==> config.mk <==
export PLATFORM = ihp-sg13g2
export DESIGN_NAME = des_iter_decrypt
export DESIGN_NICKNAME = d
export VERILOG_FILES = /design/src/rtl/des_pkg.sv /design/src/rtl/des_round_f.sv /design/src/rtl/des_iter_decrypt.sv
export SDC_FILE = /design/constraint.sdc
export NUM_CORES = 1
export LEC_CHECK = 0
export BUFFER_PORTS_ARGS = -buffer_cell sg13g2_buf_2
export CAP_MARGIN = 20
export CORE_MARGIN = 30
export CORE_UTILIZATION = 30
export CTS_CLUSTER_SIZE = 7
export DETAILED_ROUTE_END_ITERATION = 10
export MAX_ROUTING_LAYER = Metal4
export SLEW_MARGIN = 20
export SYNTH_ARGS = -nofsm -noshare
export SYNTH_HDL_FRONTEND = slang
export SYNTH_SLANG_ARGS = --single-unit
==> constraint.sdc <==
create_clock -name clk -period 4.4 [get_ports clk]
set_clock_uncertainty 0.15 [all_clocks]
set_input_delay 0.22 -clock clk [delete_from_list [all_inputs] [get_ports clk]]
set_output_delay 0.22 -clock clk [all_outputs]
set_load 0.01 [all_outputs]
==> src/rtl/des_pkg.sv <==
// DES tables, decrypt key-rotate schedule and bit-permutation helpers.
// Bit numbering follows DES: [63] of a 64-bit vector is DES bit 1.
package des_pkg;

    typedef enum logic [1:0] {StIdle, StRound, StDone} state_e;

    localparam int unsigned IP_TBL [64] = '{
        58, 50, 42, 34, 26, 18, 10, 2, 60, 52, 44, 36, 28, 20, 12, 4,
        62, 54, 46, 38, 30, 22, 14, 6, 64, 56, 48, 40, 32, 24, 16, 8,
        57, 49, 41, 33, 25, 17, 9, 1, 59, 51, 43, 35, 27, 19, 11, 3,
        61, 53, 45, 37, 29, 21, 13, 5, 63, 55, 47, 39, 31, 23, 15, 7};

    localparam int unsigned FP_TBL [64] = '{
        40, 8, 48, 16, 56, 24, 64, 32, 39, 7, 47, 15, 55, 23, 63, 31,
        38, 6, 46, 14, 54, 22, 62, 30, 37, 5, 45, 13, 53, 21, 61, 29,
        36, 4, 44, 12, 52, 20, 60, 28, 35, 3, 43, 11, 51, 19, 59, 27,
        34, 2, 42, 10, 50, 18, 58, 26, 33, 1, 41, 9, 49, 17, 57, 25};

    localparam int unsigned E_TBL [48] = '{
        32, 1, 2, 3, 4, 5, 4, 5, 6, 7, 8, 9, 8, 9, 10, 11,
        12, 13, 12, 13, 14, 15, 16, 17, 16, 17, 18, 19, 20, 21, 20, 21,
        22, 23, 24, 25, 24, 25, 26, 27, 28, 29, 28, 29, 30, 31, 32, 1};

    localparam int unsigned P_TBL [32] = '{
        16, 7, 20, 21, 29, 12, 28, 17, 1, 15, 23, 26, 5, 18, 31, 10,
        2, 8, 24, 14, 32, 27, 3, 9, 19, 13, 30, 6, 22, 11, 4, 25};

    localparam int unsigned PC1_TBL [56] = '{
        57, 49, 41, 33, 25, 17, 9, 1, 58, 50, 42, 34, 26, 18,
        10, 2, 59, 51, 43, 35, 27, 19, 11, 3, 60, 52, 44, 36,
        63, 55, 47, 39, 31, 23, 15, 7, 62, 54, 46, 38, 30, 22,
        14, 6, 61, 53, 45, 37, 29, 21, 13, 5, 28, 20, 12, 4};

    localparam int unsigned PC2_TBL [48] = '{
        14, 17, 11, 24, 1, 5, 3, 28, 15, 6, 21, 10,
        23, 19, 12, 4, 26, 8, 16, 7, 27, 20, 13, 2,
        41, 52, 31, 37, 47, 55, 30, 40, 51, 45, 33, 48,
        44, 49, 39, 56, 34, 53, 46, 42, 50, 36, 29, 32};

    // Indexed by {row, col} = {b1, b6, b2..b5} of the 6-bit S-box input.
    localparam int unsigned SBOX [8][64] = '{
        '{14, 4, 13, 1, 2, 15, 11, 8, 3, 10, 6, 12, 5, 9, 0, 7,
          0, 15, 7, 4, 14, 2, 13, 1, 10, 6, 12, 11, 9, 5, 3, 8,
          4, 1, 14, 8, 13, 6, 2, 11, 15, 12, 9, 7, 3, 10, 5, 0,
          15, 12, 8, 2, 4, 9, 1, 7, 5, 11, 3, 14, 10, 0, 6, 13},
        '{15, 1, 8, 14, 6, 11, 3, 4, 9, 7, 2, 13, 12, 0, 5, 10,
          3, 13, 4, 7, 15, 2, 8, 14, 12, 0, 1, 10, 6, 9, 11, 5,
          0, 14, 7, 11, 10, 4, 13, 1, 5, 8, 12, 6, 9, 3, 2, 15,
          13, 8, 10, 1, 3, 15, 4, 2, 11, 6, 7, 12, 0, 5, 14, 9},
        '{10, 0, 9, 14, 6, 3, 15, 5, 1, 13, 12, 7, 11, 4, 2, 8,
          13, 7, 0, 9, 3, 4, 6, 10, 2, 8, 5, 14, 12, 11, 15, 1,
          13, 6, 4, 9, 8, 15, 3, 0, 11, 1, 2, 12, 5, 10, 14, 7,
          1, 10, 13, 0, 6, 9, 8, 7, 4, 15, 14, 3, 11, 5, 2, 12},
        '{7, 13, 14, 3, 0, 6, 9, 10, 1, 2, 8, 5, 11, 12, 4, 15,
          13, 8, 11, 5, 6, 15, 0, 3, 4, 7, 2, 12, 1, 10, 14, 9,
          10, 6, 9, 0, 12, 11, 7, 13, 15, 1, 3, 14, 5, 2, 8, 4,
          3, 15, 0, 6, 10, 1, 13, 8, 9, 4, 5, 11, 12, 7, 2, 14},
        '{2, 12, 4, 1, 7, 10, 11, 6, 8, 5, 3, 15, 13, 0, 14, 9,
          14, 11, 2, 12, 4, 7, 13, 1, 5, 0, 15, 10, 3, 9, 8, 6,
          4, 2, 1, 11, 10, 13, 7, 8, 15, 9, 12, 5, 6, 3, 0, 14,
          11, 8, 12, 7, 1, 14, 2, 13, 6, 15, 0, 9, 10, 4, 5, 3},
        '{12, 1, 10, 15, 9, 2, 6, 8, 0, 13, 3, 4, 14, 7, 5, 11,
          10, 15, 4, 2, 7, 12, 9, 5, 6, 1, 13, 14, 0, 11, 3, 8,
          9, 14, 15, 5, 2, 8, 12, 3, 7, 0, 4, 10, 1, 13, 11, 6,
          4, 3, 2, 12, 9, 5, 15, 10, 11, 14, 1, 7, 6, 0, 8, 13},
        '{4, 11, 2, 14, 15, 0, 8, 13, 3, 12, 9, 7, 5, 10, 6, 1,
          13, 0, 11, 7, 4, 9, 1, 10, 14, 3, 5, 12, 2, 15, 8, 6,
          1, 4, 11, 13, 12, 3, 7, 14, 10, 15, 6, 8, 0, 5, 9, 2,
          6, 11, 13, 8, 1, 4, 10, 7, 9, 5, 0, 15, 14, 2, 3, 12},
        '{13, 2, 8, 4, 6, 15, 11, 1, 10, 9, 3, 14, 5, 0, 12, 7,
          1, 15, 13, 8, 10, 3, 7, 4, 12, 5, 6, 11, 0, 14, 9, 2,
          7, 11, 4, 1, 9, 12, 14, 2, 0, 6, 10, 13, 15, 3, 5, 8,
          2, 1, 14, 7, 4, 10, 8, 13, 15, 12, 9, 0, 3, 5, 6, 11}};

    // Right-rotate applied to C/D after each decrypt round (K16 first); sums to 28.
    localparam int unsigned DEC_ROT [16] = '{1, 2, 2, 2, 2, 2, 2, 1, 2, 2, 2, 2, 2, 2, 1, 1};

    function automatic logic [63:0] ip_perm(input logic [63:0] x);
        logic [63:0] y;
        int src;
        y = '0;
        for (int i = 0; i < 64; i++) begin
            src = 64 - int'(IP_TBL[i]);
            y[63 - i] = x[src];
        end
        return y;
    endfunction

    function automatic logic [63:0] fp_perm(input logic [63:0] x);
        logic [63:0] y;
        int src;
        y = '0;
        for (int i = 0; i < 64; i++) begin
            src = 64 - int'(FP_TBL[i]);
            y[63 - i] = x[src];
        end
        return y;
    endfunction

    function automatic logic [55:0] pc1_perm(input logic [63:0] x);
        logic [55:0] y;
        int src;
        y = '0;
        for (int i = 0; i < 56; i++) begin
            src = 64 - int'(PC1_TBL[i]);
            y[55 - i] = x[src];
        end
        return y;
    endfunction

    function automatic logic [47:0] pc2_perm(input logic [55:0] x);
        logic [47:0] y;
        int src;
        y = '0;
        for (int i = 0; i < 48; i++) begin
            src = 56 - int'(PC2_TBL[i]);
            y[47 - i] = x[src];
        end
        return y;
    endfunction

    function automatic logic [47:0] e_expand(input logic [31:0] x);
        logic [47:0] y;
        int src;
        y = '0;
        for (int i = 0; i < 48; i++) begin
            src = 32 - int'(E_TBL[i]);
            y[47 - i] = x[src];
        end
        return y;
    endfunction

    function automatic logic [31:0] p_perm(input logic [31:0] x);
        logic [31:0] y;
        int src;
        y = '0;
        for (int i = 0; i < 32; i++) begin
            src = 32 - int'(P_TBL[i]);
            y[31 - i] = x[src];
        end
        return y;
    endfunction

    function automatic logic [3:0] sbox_lookup(input int s, input logic [5:0] six);
        logic [5:0] idx;
        idx = {six[5], six[0], six[4:1]};
        return 4'(SBOX[s][idx]);
    endfunction

    function automatic logic [27:0] rotr28(input logic [27:0] x, input logic [1:0] amt);
        logic [27:0] y;
        case (amt)
            2'd1:    y = {x[0], x[27:1]};
            2'd2:    y = {x[1:0], x[27:2]};
            default: y = x;
        endcase
        return y;
    endfunction

endpackage

==> src/rtl/des_round_f.sv <==
// DES round function f(R, K): expand, key mix, S-box substitution, P permutation.
module des_round_f
    import des_pkg::*;
(
    input  logic [31:0] i_r,
    input  logic [47:0] i_k,
    output logic [31:0] o_f
);

    logic [47:0] w_x;
    logic [31:0] w_s;

    assign w_x = e_expand(i_r) ^ i_k;

    always_comb begin
        w_s = '0;
        for (int s = 0; s < 8; s++) begin
            w_s[31 - 4 * s -: 4] = sbox_lookup(s, w_x[47 - 6 * s -: 6]);
        end
    end

    assign o_f = p_perm(w_s);

endmodule

==> src/rtl/des_iter_decrypt.sv <==
// Iterative DES decryption core: ROUNDS_PER_CLK chained rounds per clock, subkeys K16..K1
// generated on the fly by right-rotating C/D, valid/ready on both sides.
module des_iter_decrypt
    import des_pkg::*;
#(
    parameter int unsigned ROUNDS_PER_CLK = 1
) (
    input  logic        clk,
    input  logic        rst,
    input  logic        in_valid,
    output logic        in_ready,
    input  logic [63:0] cipher,
    input  logic [63:0] key,
    output logic        out_valid,
    input  logic        out_ready,
    output logic [63:0] plain,
    output logic        busy
);

    if (!(ROUNDS_PER_CLK == 1 || ROUNDS_PER_CLK == 2 || ROUNDS_PER_CLK == 4 ||
          ROUNDS_PER_CLK == 8 || ROUNDS_PER_CLK == 16)) begin : g_bad_rpc
        $error("des_iter_decrypt: ROUNDS_PER_CLK must be 1, 2, 4, 8 or 16");
    end

    // Counter wraps modulo 16, so a step of 16 is 0 and the single clock is also the last.
    localparam logic [3:0] CNT_STEP = 4'(ROUNDS_PER_CLK % 16);
    localparam logic [3:0] CNT_LAST = 4'(16 - ROUNDS_PER_CLK);

    state_e      r_state;
    logic        r_in_ready;
    logic        r_out_valid;
    logic        r_busy;
    logic [63:0] r_plain;
    logic [3:0]  r_cnt;
    logic [31:0] r_left;
    logic [31:0] r_right;
    logic [27:0] r_c;
    logic [27:0] r_d;

    logic [31:0] w_left_out;
    logic [31:0] w_right_out;
    logic [55:0] w_cd_out;

    for (genvar g = 0; g < ROUNDS_PER_CLK; g++) begin : g_round
        logic [31:0] w_l_in;
        logic [31:0] w_r_in;
        logic [55:0] w_cd_in;
        logic [47:0] w_k;
        logic [1:0]  w_amt;
        logic [31:0] w_f;
        logic [31:0] w_l_out;
        logic [31:0] w_r_out;
        logic [55:0] w_cd_out;

        if (g == 0) begin : g_first
            assign w_l_in  = r_left;
            assign w_r_in  = r_right;
            assign w_cd_in = {r_c, r_d};
        end else begin : g_next
            assign w_l_in  = g_round[g-1].w_l_out;
            assign w_r_in  = g_round[g-1].w_r_out;
            assign w_cd_in = g_round[g-1].w_cd_out;
        end

        assign w_k   = pc2_perm(w_cd_in);
        assign w_amt = 2'(DEC_ROT[r_cnt + 4'(g)]);

        des_round_f u_round_f (
            .i_r (w_r_in),
            .i_k (w_k),
            .o_f (w_f)
        );

        assign w_l_out  = w_r_in;
        assign w_r_out  = w_l_in ^ w_f;
        assign w_cd_out = {rotr28(w_cd_in[55:28], w_amt), rotr28(w_cd_in[27:0], w_amt)};
    end

    assign w_left_out  = g_round[ROUNDS_PER_CLK-1].w_l_out;
    assign w_right_out = g_round[ROUNDS_PER_CLK-1].w_r_out;
    assign w_cd_out    = g_round[ROUNDS_PER_CLK-1].w_cd_out;

    always_ff @(posedge clk or posedge rst) begin
        if (rst) begin
            r_state     <= StIdle;
            r_in_ready  <= 1'b0;
            r_out_valid <= 1'b0;
            r_busy      <= 1'b0;
            r_plain     <= '0;
            r_cnt       <= '0;
            r_left      <= '0;
            r_right     <= '0;
            r_c         <= '0;
            r_d         <= '0;
        end else begin
            unique case (r_state)
                StIdle: begin
                    r_in_ready <= 1'b1;
                    if (in_valid && r_in_ready) begin
                        {r_left, r_right} <= ip_perm(cipher);
                        {r_c, r_d}        <= pc1_perm(key);
                        r_cnt             <= '0;
                        r_in_ready        <= 1'b0;
                        r_busy            <= 1'b1;
                        r_state           <= StRound;
                    end
                end
                StRound: begin
                    r_left     <= w_left_out;
                    r_right    <= w_right_out;
                    {r_c, r_d} <= w_cd_out;
                    r_cnt      <= r_cnt + CNT_STEP;
                    if (r_cnt == CNT_LAST) begin
                        // Final swap is undone by presenting {R, L} to FP.
                        r_plain     <= fp_perm({w_right_out, w_left_out});
                        r_out_valid <= 1'b1;
                        r_state     <= StDone;
                    end
                end
                StDone: begin
                    if (out_ready) begin
                        r_out_valid <= 1'b0;
                        r_busy      <= 1'b0;
                        r_in_ready  <= 1'b1;
                        r_state     <= StIdle;
                    end
                end
                default: r_state <= StIdle;
            endcase
        end
    end

    assign in_ready  = r_in_ready;
    assign out_valid = r_out_valid;
    assign plain     = r_plain;
    assign busy      = r_busy;

endmodule

==> ihp-sg13g2_excerpts/config.mk <==
# Some lines of ihp-sg13g2/config.mk
# The design's config.mk overrides what is set with ?=.
export DONT_USE_CELLS += \
sg13g2_lgcp_1 \
sg13g2_sighold \
sg13g2_slgcp_1 \
sg13g2_dfrbp_2
export IO_PLACER_V ?= Metal2
export IO_PLACER_H ?= Metal3
export CORE_MARGIN ?= 17.5
export PLACE_DENSITY ?= 0.65
export MIN_ROUTING_LAYER    ?= Metal2
export MAX_ROUTING_LAYER    ?= Metal5
==> ihp-sg13g2_excerpts/tech.lef <==
# Some lines of ihp-sg13g2/lef/sg13g2_tech.lef
LAYER Metal2
  TYPE ROUTING ;
  DIRECTION VERTICAL ;
  PITCH 0.48 ;
  WIDTH 0.20 ;
END Metal2
LAYER Metal3
  TYPE ROUTING ;
  DIRECTION HORIZONTAL ;
  PITCH 0.42 ;
  WIDTH 0.20 ;
END Metal3
LAYER Metal4
  TYPE ROUTING ;
  DIRECTION VERTICAL ;
  PITCH 0.48 ;
  WIDTH 0.20 ;
END Metal4
LAYER Metal5
  TYPE ROUTING ;
  DIRECTION HORIZONTAL ;
  PITCH 0.42 ;
  WIDTH 0.20 ;
END Metal5
# Some lines of ihp-sg13g2/lef/sg13g2_stdcell.lef
SITE CoreSite
  CLASS CORE ;
  SIZE 0.48 BY 3.78 ;
END CoreSite
==> ihp-sg13g2_excerpts/setRC.tcl <==
# Some lines of ihp-sg13g2/setRC.tcl
# Resistance in kohm and capacitance in pF, per um of wire. Final timing uses extracted values instead.
set_layer_rc -layer Metal2 -resistance 2.53519E-03 -capacitance 1.69121E-04
set_layer_rc -layer Metal3 -resistance 1.54329E-03 -capacitance 1.82832E-04
set_layer_rc -layer Metal4 -resistance 6.31424E-04 -capacitance 1.66454E-04
set_layer_rc -layer Metal5 -resistance 6.84051E-04 -capacitance 8.57431E-05
set_wire_rc -signal -resistance 2.07259E-03 -capacitance 1.73072E-04
set_wire_rc -clock -resistance 2.48603E-03 -capacitance 1.44812E-04
==> ihp-sg13g2_excerpts/cells.lib <==
/* Parts of the Liberty data used for synthesis and timing (excerpt, values as in the source).
   Cells: for some kinds of gate, the type with the most total area after synthesis (run 1). Some
   cells of the worst setup path after layout (run 1) are included. Delay tables are given for some
   arcs of that path. Everything else is left out. */
/* ihp-sg13g2/lib/sg13g2_stdcell_typ_1p20V_25C.lib */
library (sg13g2_stdcell_typ_1p20V_25C) {
  delay_model : table_lookup;
  capacitive_load_unit (1,pf);
  leakage_power_unit : "1pW";
  time_unit : "1ns";
  voltage_unit : "1V";
  nom_temperature : 25;
  nom_voltage : 1.2;
  operating_conditions (sg13g2_stdcell_typ_1p20V_25C) {
    process : 1;
    temperature : 25;
    voltage : 1.2;
  }
  lu_table_template (TIMING_DELAY_7x7ds1) {
    variable_1 : input_net_transition;
    variable_2 : total_output_net_capacitance;
  }
  cell (sg13g2_buf_2) {
    area : 9.072;
    cell_leakage_power : 181.545;
    pin (X) {
      direction : "output";
      function : "A";
      max_capacitance : 0.6;
    }
    pin (A) {
      direction : "input";
      capacitance : 0.00261926;
      rise_capacitance : 0.002663;
      fall_capacitance : 0.00257552;
    }
  }
  cell (sg13g2_dfrbpq_1) {
    area : 48.9888;
    cell_leakage_power : 510.516;
    pin (Q) {
      direction : "output";
      function : "IQ";
      max_capacitance : 0.3;
    }
    pin (CLK) {
      direction : "input";
      capacitance : 0.00276968;
      rise_capacitance : 0.00296935;
      fall_capacitance : 0.00253673;
    }
    pin (D) {
      direction : "input";
      capacitance : 0.00141962;
      rise_capacitance : 0.00140953;
      fall_capacitance : 0.00142972;
    }
    pin (RESET_B) {
      direction : "input";
      capacitance : 0.00508666;
      rise_capacitance : 0.00509659;
      fall_capacitance : 0.00507838;
    }
    ff (IQ,IQN) {
      clear : "RESET_B'";
      clocked_on : "CLK";
      next_state : "D";
    }
  }
  cell (sg13g2_inv_1) {
    area : 5.4432;
    pin (Y) {
      direction : "output";
      function : "!(A)";
      max_capacitance : 0.3;
      timing () {
        related_pin : "A";
        timing_sense : negative_unate;
        timing_type : combinational;
        cell_fall (TIMING_DELAY_7x7ds1) {
          index_1 ("0.0186, 0.0966, 0.174, 0.3294, 0.6408, 1.263, 2.5074");
          index_2 ("0.001, 0.0234, 0.039, 0.0648, 0.108, 0.18, 0.3");
          values ( \
            "0.0198838, 0.0721482, 0.106608, 0.163526, 0.258838, 0.417664, 0.68239", \
            "0.0396842, 0.11785, 0.155482, 0.21366, 0.309006, 0.467732, 0.732414", \
            "0.0504068, 0.151895, 0.196172, 0.259858, 0.357974, 0.517016, 0.781368", \
            "0.0639681, 0.20284, 0.259958, 0.33725, 0.447722, 0.613551, 0.87889", \
            "0.0825663, 0.278092, 0.355484, 0.457674, 0.59548, 0.788178, 1.07181", \
            "0.10692, 0.382434, 0.493138, 0.633677, 0.820791, 1.06594, 1.40599", \
            "0.138582, 0.518518, 0.678865, 0.883179, 1.1421, 1.4823, 1.92415" \
          );
        }
      }
    }
    pin (A) {
      direction : "input";
      capacitance : 0.00286745;
      rise_capacitance : 0.0029192;
      fall_capacitance : 0.00281571;
    }
  }
  cell (sg13g2_mux2_1) {
    area : 18.144;
    cell_leakage_power : 246.339;
    pin (X) {
      direction : "output";
      function : "(!S*A0)+(S*A1)";
      max_capacitance : 0.3;
    }
    pin (A0) {
      direction : "input";
      capacitance : 0.00278055;
      rise_capacitance : 0.00282301;
      fall_capacitance : 0.00273808;
    }
    pin (A1) {
      direction : "input";
      capacitance : 0.00288461;
      rise_capacitance : 0.0029269;
      fall_capacitance : 0.00284232;
    }
    pin (S) {
      direction : "input";
      capacitance : 0.00505031;
      rise_capacitance : 0.00509659;
      fall_capacitance : 0.00500403;
    }
  }
  cell (sg13g2_nand2_1) {
    area : 7.2576;
    cell_leakage_power : 81.2456;
    pin (Y) {
      direction : "output";
      function : "!(A*B)";
      max_capacitance : 0.3;
    }
    pin (A) {
      direction : "input";
      capacitance : 0.00288593;
      rise_capacitance : 0.00292764;
      fall_capacitance : 0.00284422;
    }
    pin (B) {
      direction : "input";
      capacitance : 0.00297812;
      rise_capacitance : 0.00309603;
      fall_capacitance : 0.0028602;
    }
  }
  cell (sg13g2_nand3_1) {
    area : 9.072;
    pin (Y) {
      direction : "output";
      function : "!(A*B*C)";
      max_capacitance : 0.3;
      timing () {
        related_pin : "B";
        timing_sense : negative_unate;
        timing_type : combinational;
        cell_rise (TIMING_DELAY_7x7ds1) {
          index_1 ("0.0186, 0.0966, 0.174, 0.3294, 0.6408, 1.263, 2.5074");
          index_2 ("0.001, 0.0234, 0.039, 0.0648, 0.108, 0.18, 0.3");
          values ( \
            "0.0295372, 0.0930953, 0.136422, 0.208544, 0.327595, 0.527243, 0.85908", \
            "0.057047, 0.136423, 0.18092, 0.252667, 0.372284, 0.571684, 0.903882", \
            "0.0721303, 0.171405, 0.220565, 0.294749, 0.414805, 0.614123, 0.946171", \
            "0.0919035, 0.226326, 0.287454, 0.373062, 0.500542, 0.702267, 1.03455", \
            "0.116275, 0.306293, 0.388494, 0.499949, 0.652717, 0.873069, 1.21365", \
            "0.142293, 0.409546, 0.527117, 0.676919, 0.880621, 1.15463, 1.53984", \
            "0.164137, 0.535143, 0.703779, 0.922972, 1.20536, 1.57533, 2.06682" \
          );
        }
      }
    }
    pin (A) {
      direction : "input";
      capacitance : 0.00287977;
      rise_capacitance : 0.00291574;
      fall_capacitance : 0.0028438;
    }
    pin (B) {
      direction : "input";
      capacitance : 0.00300949;
      rise_capacitance : 0.00311491;
      fall_capacitance : 0.00290407;
    }
    pin (C) {
      direction : "input";
      capacitance : 0.00297917;
      rise_capacitance : 0.00310025;
      fall_capacitance : 0.00285809;
    }
  }
  cell (sg13g2_o21ai_1) {
    area : 9.072;
    cell_leakage_power : 126.64;
    pin (Y) {
      direction : "output";
      function : "!((A1+A2)*B1)";
      max_capacitance : 0.3;
    }
    pin (A1) {
      direction : "input";
      capacitance : 0.00337155;
      rise_capacitance : 0.00346418;
      fall_capacitance : 0.00327892;
    }
    pin (A2) {
      direction : "input";
      capacitance : 0.0033406;
      rise_capacitance : 0.00352754;
      fall_capacitance : 0.00315366;
    }
    pin (B1) {
      direction : "input";
      capacitance : 0.00320963;
      rise_capacitance : 0.00329962;
      fall_capacitance : 0.00311964;
    }
  }
}
; Use of the excerpt's cells after synthesis (run 1)
[synth_cell_usage]
columns = cell_type, n, total_area_um2
row1 = dfrbpq_1, 193, 9454.8
row2 = o21ai_1, 273, 2476.7
row3 = mux2_1, 115, 2086.6
row4 = nand2_1, 237, 1720.1
row5 = buf_2, 165, 1496.9
row6 = nand3_1, 102, 925.3
row7 = inv_1, 16, 87.1
row8 = other types (25), 999, 10564.9
row9 = all cells, 2100, 28812.4

; Worst setup path after layout (run 1), arc by arc
; With extracted wires. A load is pins plus wire; the timer also models wire resistance, so a delay can differ from the table's value at that load.
[layout_path_start]
kind = reg2reg
launch_clk_at_ns = 0.2968
[layout_arcs]
columns = cell_type, pins, edge_in_out, input_wire_delay_ns, input_slew_ns, fanout, load_pF, cell_delay_ns, out_arrival_ns
row1 = dfrbpq_1, CLK to Q, rise to rise, 0.0000, 0.0226, 8, 0.0386, 0.2655, 0.5622
row2 = inv_1, A to Y, rise to fall, 0.0002, 0.1614, 8, 0.0504, 0.2165, 0.7789
row3 = nor2_1, A to Y, fall to rise, 0.0007, 0.1764, 5, 0.0210, 0.2150, 0.9947
row4 = buf_1, A to X, rise to rise, 0.0001, 0.1984, 7, 0.0494, 0.2474, 1.2422
row5 = nand2_1, A to Y, rise to fall, 0.0003, 0.2065, 6, 0.0360, 0.2702, 1.5128
row6 = buf_1, A to X, fall to fall, 0.0002, 0.2323, 7, 0.0406, 0.2128, 1.7257
row7 = buf_1, A to X, fall to fall, 0.0015, 0.1320, 7, 0.0426, 0.1943, 1.9215
row8 = buf_1, A to X, fall to fall, 0.0002, 0.1370, 5, 0.0373, 0.1833, 2.1050
row9 = buf_1, A to X, fall to fall, 0.0013, 0.1215, 7, 0.0337, 0.1719, 2.2781
row10 = nor2_1, B to Y, fall to rise, 0.0004, 0.1103, 1, 0.0039, 0.0795, 2.3581
row11 = nand3_1, C to Y, rise to fall, 0.0000, 0.0658, 1, 0.0049, 0.0966, 2.4547
row12 = nand3_1, B to Y, fall to rise, 0.0000, 0.1091, 1, 0.0035, 0.0688, 2.5235
[layout_path_end]
t_arrival_ns = 2.5236
t_required_ns = 4.4163
slack_ns = 1.8927

==> impl_results.md, run 1 <==
* CP Max Fanout at 8
* Post-route DRC at 0
* Cell at the slowest stage of the critical path: dfrbpq_1
* I/O pin count at 199
* Initial antenna violation count at 1
* Cell area after synthesis at 28800 µm²
* Metal4 wire length at 3.97 mm
* Crit Path Category: reg -> reg
* Total routed wirelength at 81.0 mm
* Fmax at around 400 MHz
* Root buf cell: buf_16
* Chip Height at approximately 370 µm
* Final core occ at 35.0%
* Post-CTS sizing at 0
* Initial DRC Count at 1162
* Width of the die at between 300 and 400 µm
* Bufs and invs on worst path at 6
* Metal3 wire length at around 40 mm
* Final setup viols at 0
* Final net count at approximately 2500
* Worst min-delay path class: in -> reg
* CTS H-tree lvls at 5
* Violated checks: max-fanout violations
* CP Launch Type: register
* Sequential-to-total area share from yosys stat at 32.8%
* Max Cap Violations at 0
* Gr usage total at 10.4%
* Initial Utilization at 30.4%
* CP required at ~4.4 ns
* Cell family with most CP delay: buffers and inverters
* Reg clk slew, reported paths at 0.02 ns
* Largest net degree at the start of global routing at 17
* Placed Cells at 2230
* Cell variety after synth at 32
* Core area at 94800 µm²
* Rel. slew slack at 81.8%
* Max-fanout violation count at 1
* Most frequent CP cell: buf_1
* Total grt overflow at 0
* Metal2 Wirelength at 38.1 mm
* Final TNS setup at 0 ns
* Final Wtd Congestion at 0.693
* Post-DRT Antenna Nets at 0
* Mean Syn Cell Area at between 10 and 15 µm²
* Final min period at ~2.5 ns
* Max incr delay on CP at 0.27 ns
* Num CTS Buffers at 49
* Fill count at 6155
* First-pass GRT wire length at roughly 120 mm
* Worst-Margin Slew at 0.456 ns
* Most frequent cells in the layout: o21ai_1 (273), buf_1 (263), nand2_1 (237)
* #FFs+latches synth at 193
* Yosys Warn Count at 1
* Vias in the first global route at 16100
* Setup Buffers After CTS at 0
* Most common cell after layout, fill and taps aside: o21ai_1
* R2R setup slack at approximately 1.9 ns
* CP arrival at 2.52 ns
* Mapped Cells at 2100
* Status: finished with violations
* Final number of hold-violating endpoints at 0
* Row cnt at 81
* Pre-antenna DRT Iters at 5
* Final period util at ~57%
* Hold Buf Count CTS at 84
* Sink Count at 193
* Clock Latency Late Sink at approximately 0.32 ns
* Port buffer count at 190
* Cell Count, Final, Fillers Out at 2370
* Crit-path cells: inv_1 > nor2_1 > buf_1 > nand2_1 > buf_1 > buf_1 > buf_1 > buf_1 > nor2_1 > nand3_1 > nand3_1
* Well Taps at 0
* DR vias/cell at 6.93
* Drt wl/cell at 34.2 µm
* Total die area at between 100000 and 150000 µm²
* Max Root-Sink Buffers at 3
* CTS tree: built
* Final slew viol count at 0
* Mapped Nets at 2232
* RSZ-0062 raised after global routing: false
* Share of cells above drive strength 1 at 10.3%
* Total number of vias at approximately 16000
* DP HPWL at 65.3 mm
* Hold Worst Slack at 0.0294 ns
* CP endpoint kind: register
* Synth-to-layout area growth at 15.0%
-- flip-flops by register name, indices dropped and copies added (netlist names) --
signal / count
r_c: 28
out_valid: 1
r_state: 2
busy: 1
r_cnt: 4
g_round.w_l_in: 32
in_ready: 1
plain: 64
g_round.w_l_out: 32
r_d: 28
-- worst min-delay path, delay by kind of cell --
family                 cells  cell delay (ns)
buffers and inverters      1             0.07
AOI/OAI and AO/OA          2             0.15
-- per-stage QoR --
stage	worst slack [ns]	instance area (µm²)
after detailed placement	1.91	29500
after global routing	1.63	33100
final	1.89	33100
after CTS	1.88	33100
after global placement	1.91	29500
after floorplan	0.548	28800
-- cells in the mapped netlist, drive strengths merged --
| cell type | count | area share (%) |
|---|---|---|
| or4 | 5 | 0.25 |
| or2 | 9 | 0.28 |
| and4 | 7 | 0.35 |
| nand4 | 36 | 1.4 |
| dfrbpq | 193 | 33 |
| a21o | 17 | 0.75 |
| nor2b | 2 | 0.063 |
| nand2b | 20 | 0.63 |
| a221oi | 57 | 2.9 |
| and2 | 40 | 1.3 |
| or3 | 5 | 0.22 |
| nor4 | 32 | 1.2 |
| nand2 | 237 | 6.0 |
| xor2 | 55 | 2.8 |
| inv | 16 | 0.30 |
| nand3b | 9 | 0.40 |
| nand3 | 102 | 3.2 |
| nor2 | 129 | 3.2 |
| a22oi | 104 | 3.9 |
| buf | 324 | 10 |
| o21ai | 273 | 8.6 |
| and3 | 9 | 0.40 |
| a21oi | 129 | 4.1 |
| nor3 | 81 | 2.6 |
| mux2 | 115 | 7.2 |
| xnor2 | 94 | 4.7 |
-- per-layer routing --
| layer | vias to the layer above | track usage (%) | part of all wire [%] |
|---|---|---|---|
| Metal1 | 8045 | - | - |
| Metal2 | 7672 | 17.1 | 47 |
| Metal3 | 715 | 13.0 | 48 |
| Metal4 | 0 | 0.339 | 4.9 |
| Metal5 | - | - | 0 |
-- worst paths after layout --
check                            from   endpoint  cells after the start
max                        r_state[0]  plain[20]                     11
min                           key[60]     r_d[0]                      3
max reg2reg                r_state[0]  plain[20]                     11
min reg2reg                 plain[38]  plain[38]                      2
max in group asynchronous         rst  plain[55]                      7
min in group asynchronous         rst     r_d[4]                      2
-- cell families after synthesis --
kind of cell	Yosys count	share of synthesized area (%)
and+or+nand+nor	723	21.5
muxes	115	7.24
DFF	193	32.8
AOI/OAI and AO/OA	580	20.2
buffers and inverters	340	10.7
xor gates and xnor gates	149	7.51
-- cell type report --
class / count / area [µm²] / share of cell area, %
clock inverters: 1 / 5.44 / 0.0164
multi-input cells: 1567 / 16300 / 49.1
inverters: 16 / 87.1 / 0.263
clock buffers: 49 / 2220 / 6.71
flip-flops and latches: 193 / 9450 / 28.5
diodes: 1 / 5.44 / 0.0164
repair buffers: 543 / 5090 / 15.4
Power of run 1 is left out: the tool's default activity adds up to more than one toggle a clock period on the data nets, which glitch-free logic cannot reach.
==> run 2, diff against run 1 <==
--- a/config.mk
+++ b/config.mk
@@ -5,6 +5,7 @@
 export SDC_FILE = /design/constraint.sdc
 export NUM_CORES = 1
 export LEC_CHECK = 0
+export ABC_AREA = 1
 export BUFFER_PORTS_ARGS = -buffer_cell sg13g2_buf_2
 export CAP_MARGIN = 20
 export CORE_MARGIN = 30
==> constraint.sdc (replaced) <==
create_clock -name clk -period 2.4 [get_ports clk]
set_clock_uncertainty 0.15 [all_clocks]
set_input_delay 0.12 -clock clk [delete_from_list [all_inputs] [get_ports clk]]
set_output_delay 0.12 -clock clk [all_outputs]
set_load 0.01 [all_outputs]
==> impl_results.md, run 2 <==
* Status: finished with violations
* Violated checks: max-fanout violations
* DP HPWL at 58.9 mm (-9.8%)
* Largest net degree at the start of global routing at 17 (unchanged)
* Sink Count at 193 (unchanged)
* Most frequent cell after synthesis: nand2_1
* Sequential-to-total area share from yosys stat at 37.7% (+4.8 points)
* Initial Utilization at 30.2% (-0.15 points)
* Yosys Warn Count at 1 (unchanged)
* Core area at 83000 µm² (-12%)
* Mean Syn Cell Area at 12.4 µm² (-9.6%)
* Worst-Margin Slew at 0.442 ns (-0.0137 ns)
* Worst min-delay path class: in -> reg
* Max Cap Violations at 0 (unchanged)
* Synth-to-layout area growth at 22.1%
* Busiest grt layer: Metal2
* Final slew viol count at 0 (unchanged)
* Post-synth top area share at 37.7% (+4.8 points)
* Drt wl/cell at 29.9 µm (-13%)
* Final TNS setup at 0 ns (unchanged)
* Max incr delay on CP at 0.29 ns (+0.02 ns)
* Total grt overflow at 0 (unchanged)
* Mapped Cells at 2025 (-3.6%)
* Global routing Metal4 resource utilization at 0.288% (-0.052 points)
* CP Launch Type: register
* Max reg flops at 64 (unchanged)
* Port buffer count at 190 (unchanged)
* Most common cell after layout, fill and taps aside: nand2_1
* Diode count at 0 (-1)
* Final core occ at 36.9% (+2.0 points)
* Reg clk slew, reported paths at 0.02 ns (about the same)
* Most frequent cells in the layout: nand2_1 (490), o21ai_1 (251), a21oi_1 (203)
* CP endpoint kind: register
* Initial DRC Count at 966 (-17%)
* CTS H-tree lvls at 5 (unchanged)
* Most frequent CP cell: buf_1
* Row cnt at 76 (-6.2%)
* CTS tree: built
* Post-DRT Antenna Nets at 0 (unchanged)
* Fmax at 469 MHz (+18%)
* Gr usage total at 10.5% (+0.11 points)
* Well Taps at 0 (unchanged)
* Total die area at 122000 µm² (-11%)
* Mapped Nets at 2157 (-3.4%)
* I/O pin count at 199 (unchanged)
* #FFs+latches synth at 193 (unchanged)
* Top post-synthesis cells by area: dfrbpq_1 (38%), nand2_1 (14%), o21ai_1 (9.1%)
* Post-synth top cells: nand2_1 (490), o21ai_1 (251), a21oi_1 (203)
* DR vias/cell at 6.18 (-11%)
* Final period util at 88.8% (+32 points)
* Cell variety after synth at 29 (-9.4%)
* Total routed wirelength at 71.4 mm (-12%)
* Final net count at 2526 (+0.96%)
* Bufs and invs on worst path at 6 (unchanged)
* Final min period at 2.13 ns (-0.376 ns)
* Crit-path cells: inv_1 > nor2_1 > inv_2 > nor2_1 > inv_1 > buf_1 > buf_1 > buf_1 > o21ai_1
* Final Wtd Congestion at 0.676 (-2.5%)
* Cell at the slowest stage of the critical path: nor2_1
* Root buf cell: buf_16
* Pre-antenna DRT Iters at 5 (unchanged)
* RSZ-0062 raised after global routing: false
* Cell family with most CP delay: buffers and inverters
* Final setup viols at 0 (unchanged)
* Metal3 usage at 11.6% (-1.4 points)
* CP arrival at 2.14 ns (-0.38 ns)
* Max Root-Sink Buffers at 3 (unchanged)
* CP Max Fanout at 8 (unchanged)
* Ys flop type: dfrbpq_1
* Setup Buffers After CTS at 0 (unchanged)
* Clock Latency Late Sink at 0.30 ns (-0.02 ns)
* Num CTS Buffers at 49 (unchanged)
* First-pass GRT wire length at 107 mm (-10%)
* Vias in the first global route at 14700 (-8.2%)
* Max-fanout violation count at 1 (unchanged)
* Cell taking the most area after synthesis: dfrbpq_1
* Hold Worst Slack at 0.0263 ns (-0.00313 ns)
* Cell area after synthesis at 25100 µm² (-13%)
* Metal2 Use GR at 19.2% (+2.1 points)
* Rel. slew slack at 82.4% (+0.54 points)
* Initial antenna violation count at 0 (-1)
* Total number of vias at 14800 (-10%)
* Post-route DRC at 0 (unchanged)
* Width of the die at 349 µm (-5.6%)
* CP required at 2.41 ns (-2.01 ns)
* Crit Path Category: reg -> reg
* Final number of hold-violating endpoints at 0 (unchanged)
* Share of cells above drive strength 1 at 12.2% (+1.9 points)
* Chip Height at 349 µm (-5.6%)
run 2: cell types whose count changed after synthesis, sizes merged, moves of 68 or more:
cell	previous run	this run
a21oi	129	203
buf	324	167
inv	16	190
mux2	115	1
nand2	237	521
nor3	81	13
run 2: cells by family (layout without fill, tap and decap cells):
logic type,after synthesis,count (layout),synth area share (%)
DFF,193,193,37.7
xor gates and xnor gates,80,80,4.63
and+or+nand+nor,878,878,27.8
buffers and inverters,357,725,10.7
AOI/OAI and AO/OA,516,516,19.1
muxes,1,1,0.0723
run 2: worst reg2reg max path: cells and delay by family, from the launching register on:
family | cells | stage delay [ns]
buffers and inverters | 6 | 1.06
AND/OR/NAND/NOR | 2 | 0.43
flip-flops | 1 | 0.25
AO/OA/AOI/OAI | 1 | 0.11
run 2: final cells by class:
type	instances	area (µm²)
clock inverter	1	5.44
clock buffer	49	2220
multi-input combinational	1475	13000
fill	5438	52400
timing repair buffer	485	4960
inverter	190	1050
sequential	193	9450
run 2: layer usage:
metal	routed length [µm]	vias to the layer above
Metal4	3200	0
Metal5	0	-
Metal3	30800	454
Metal2	37400	6878
Metal1	-	7465
run 2: path summary, 6_finish.rpt:
check / start / slack [ns] / cells past startpoint / end
worst min register to register: plain[29] / 0.14 / 2 / plain[29]
worst min-delay path: key[7] / 0.03 / 3 / r_c[27]
max in group asynchronous: rst / 0.90 / 6 / plain[11]
min in group asynchronous: rst / 0.39 / 3 / g_round[0].w_l_in[18]
worst max-delay path: r_state[0] / 0.27 / 9 / plain[19]
worst max register to register: r_state[0] / 0.27 / 9 / plain[19]
run 2: metrics by stage:
stage	setup WS [ns]	instances	instance area (µm²)
finish	0.268	2393	30700
global route	0.0804	2393	30700
CTS	0.188	2393	30700
detailed placement	0.197	2224	26500
global placement	0.297	2224	26500
floorplan	0.259	2025	25100
run 2: what timing repair did:
action,CTS,global route
gates resized for setup,0,1
endpoints found under the setup margin,0,4
endpoints found under the hold margin,122,0
hold buffers,119,0
Power of run 2 is left out for the same reason.
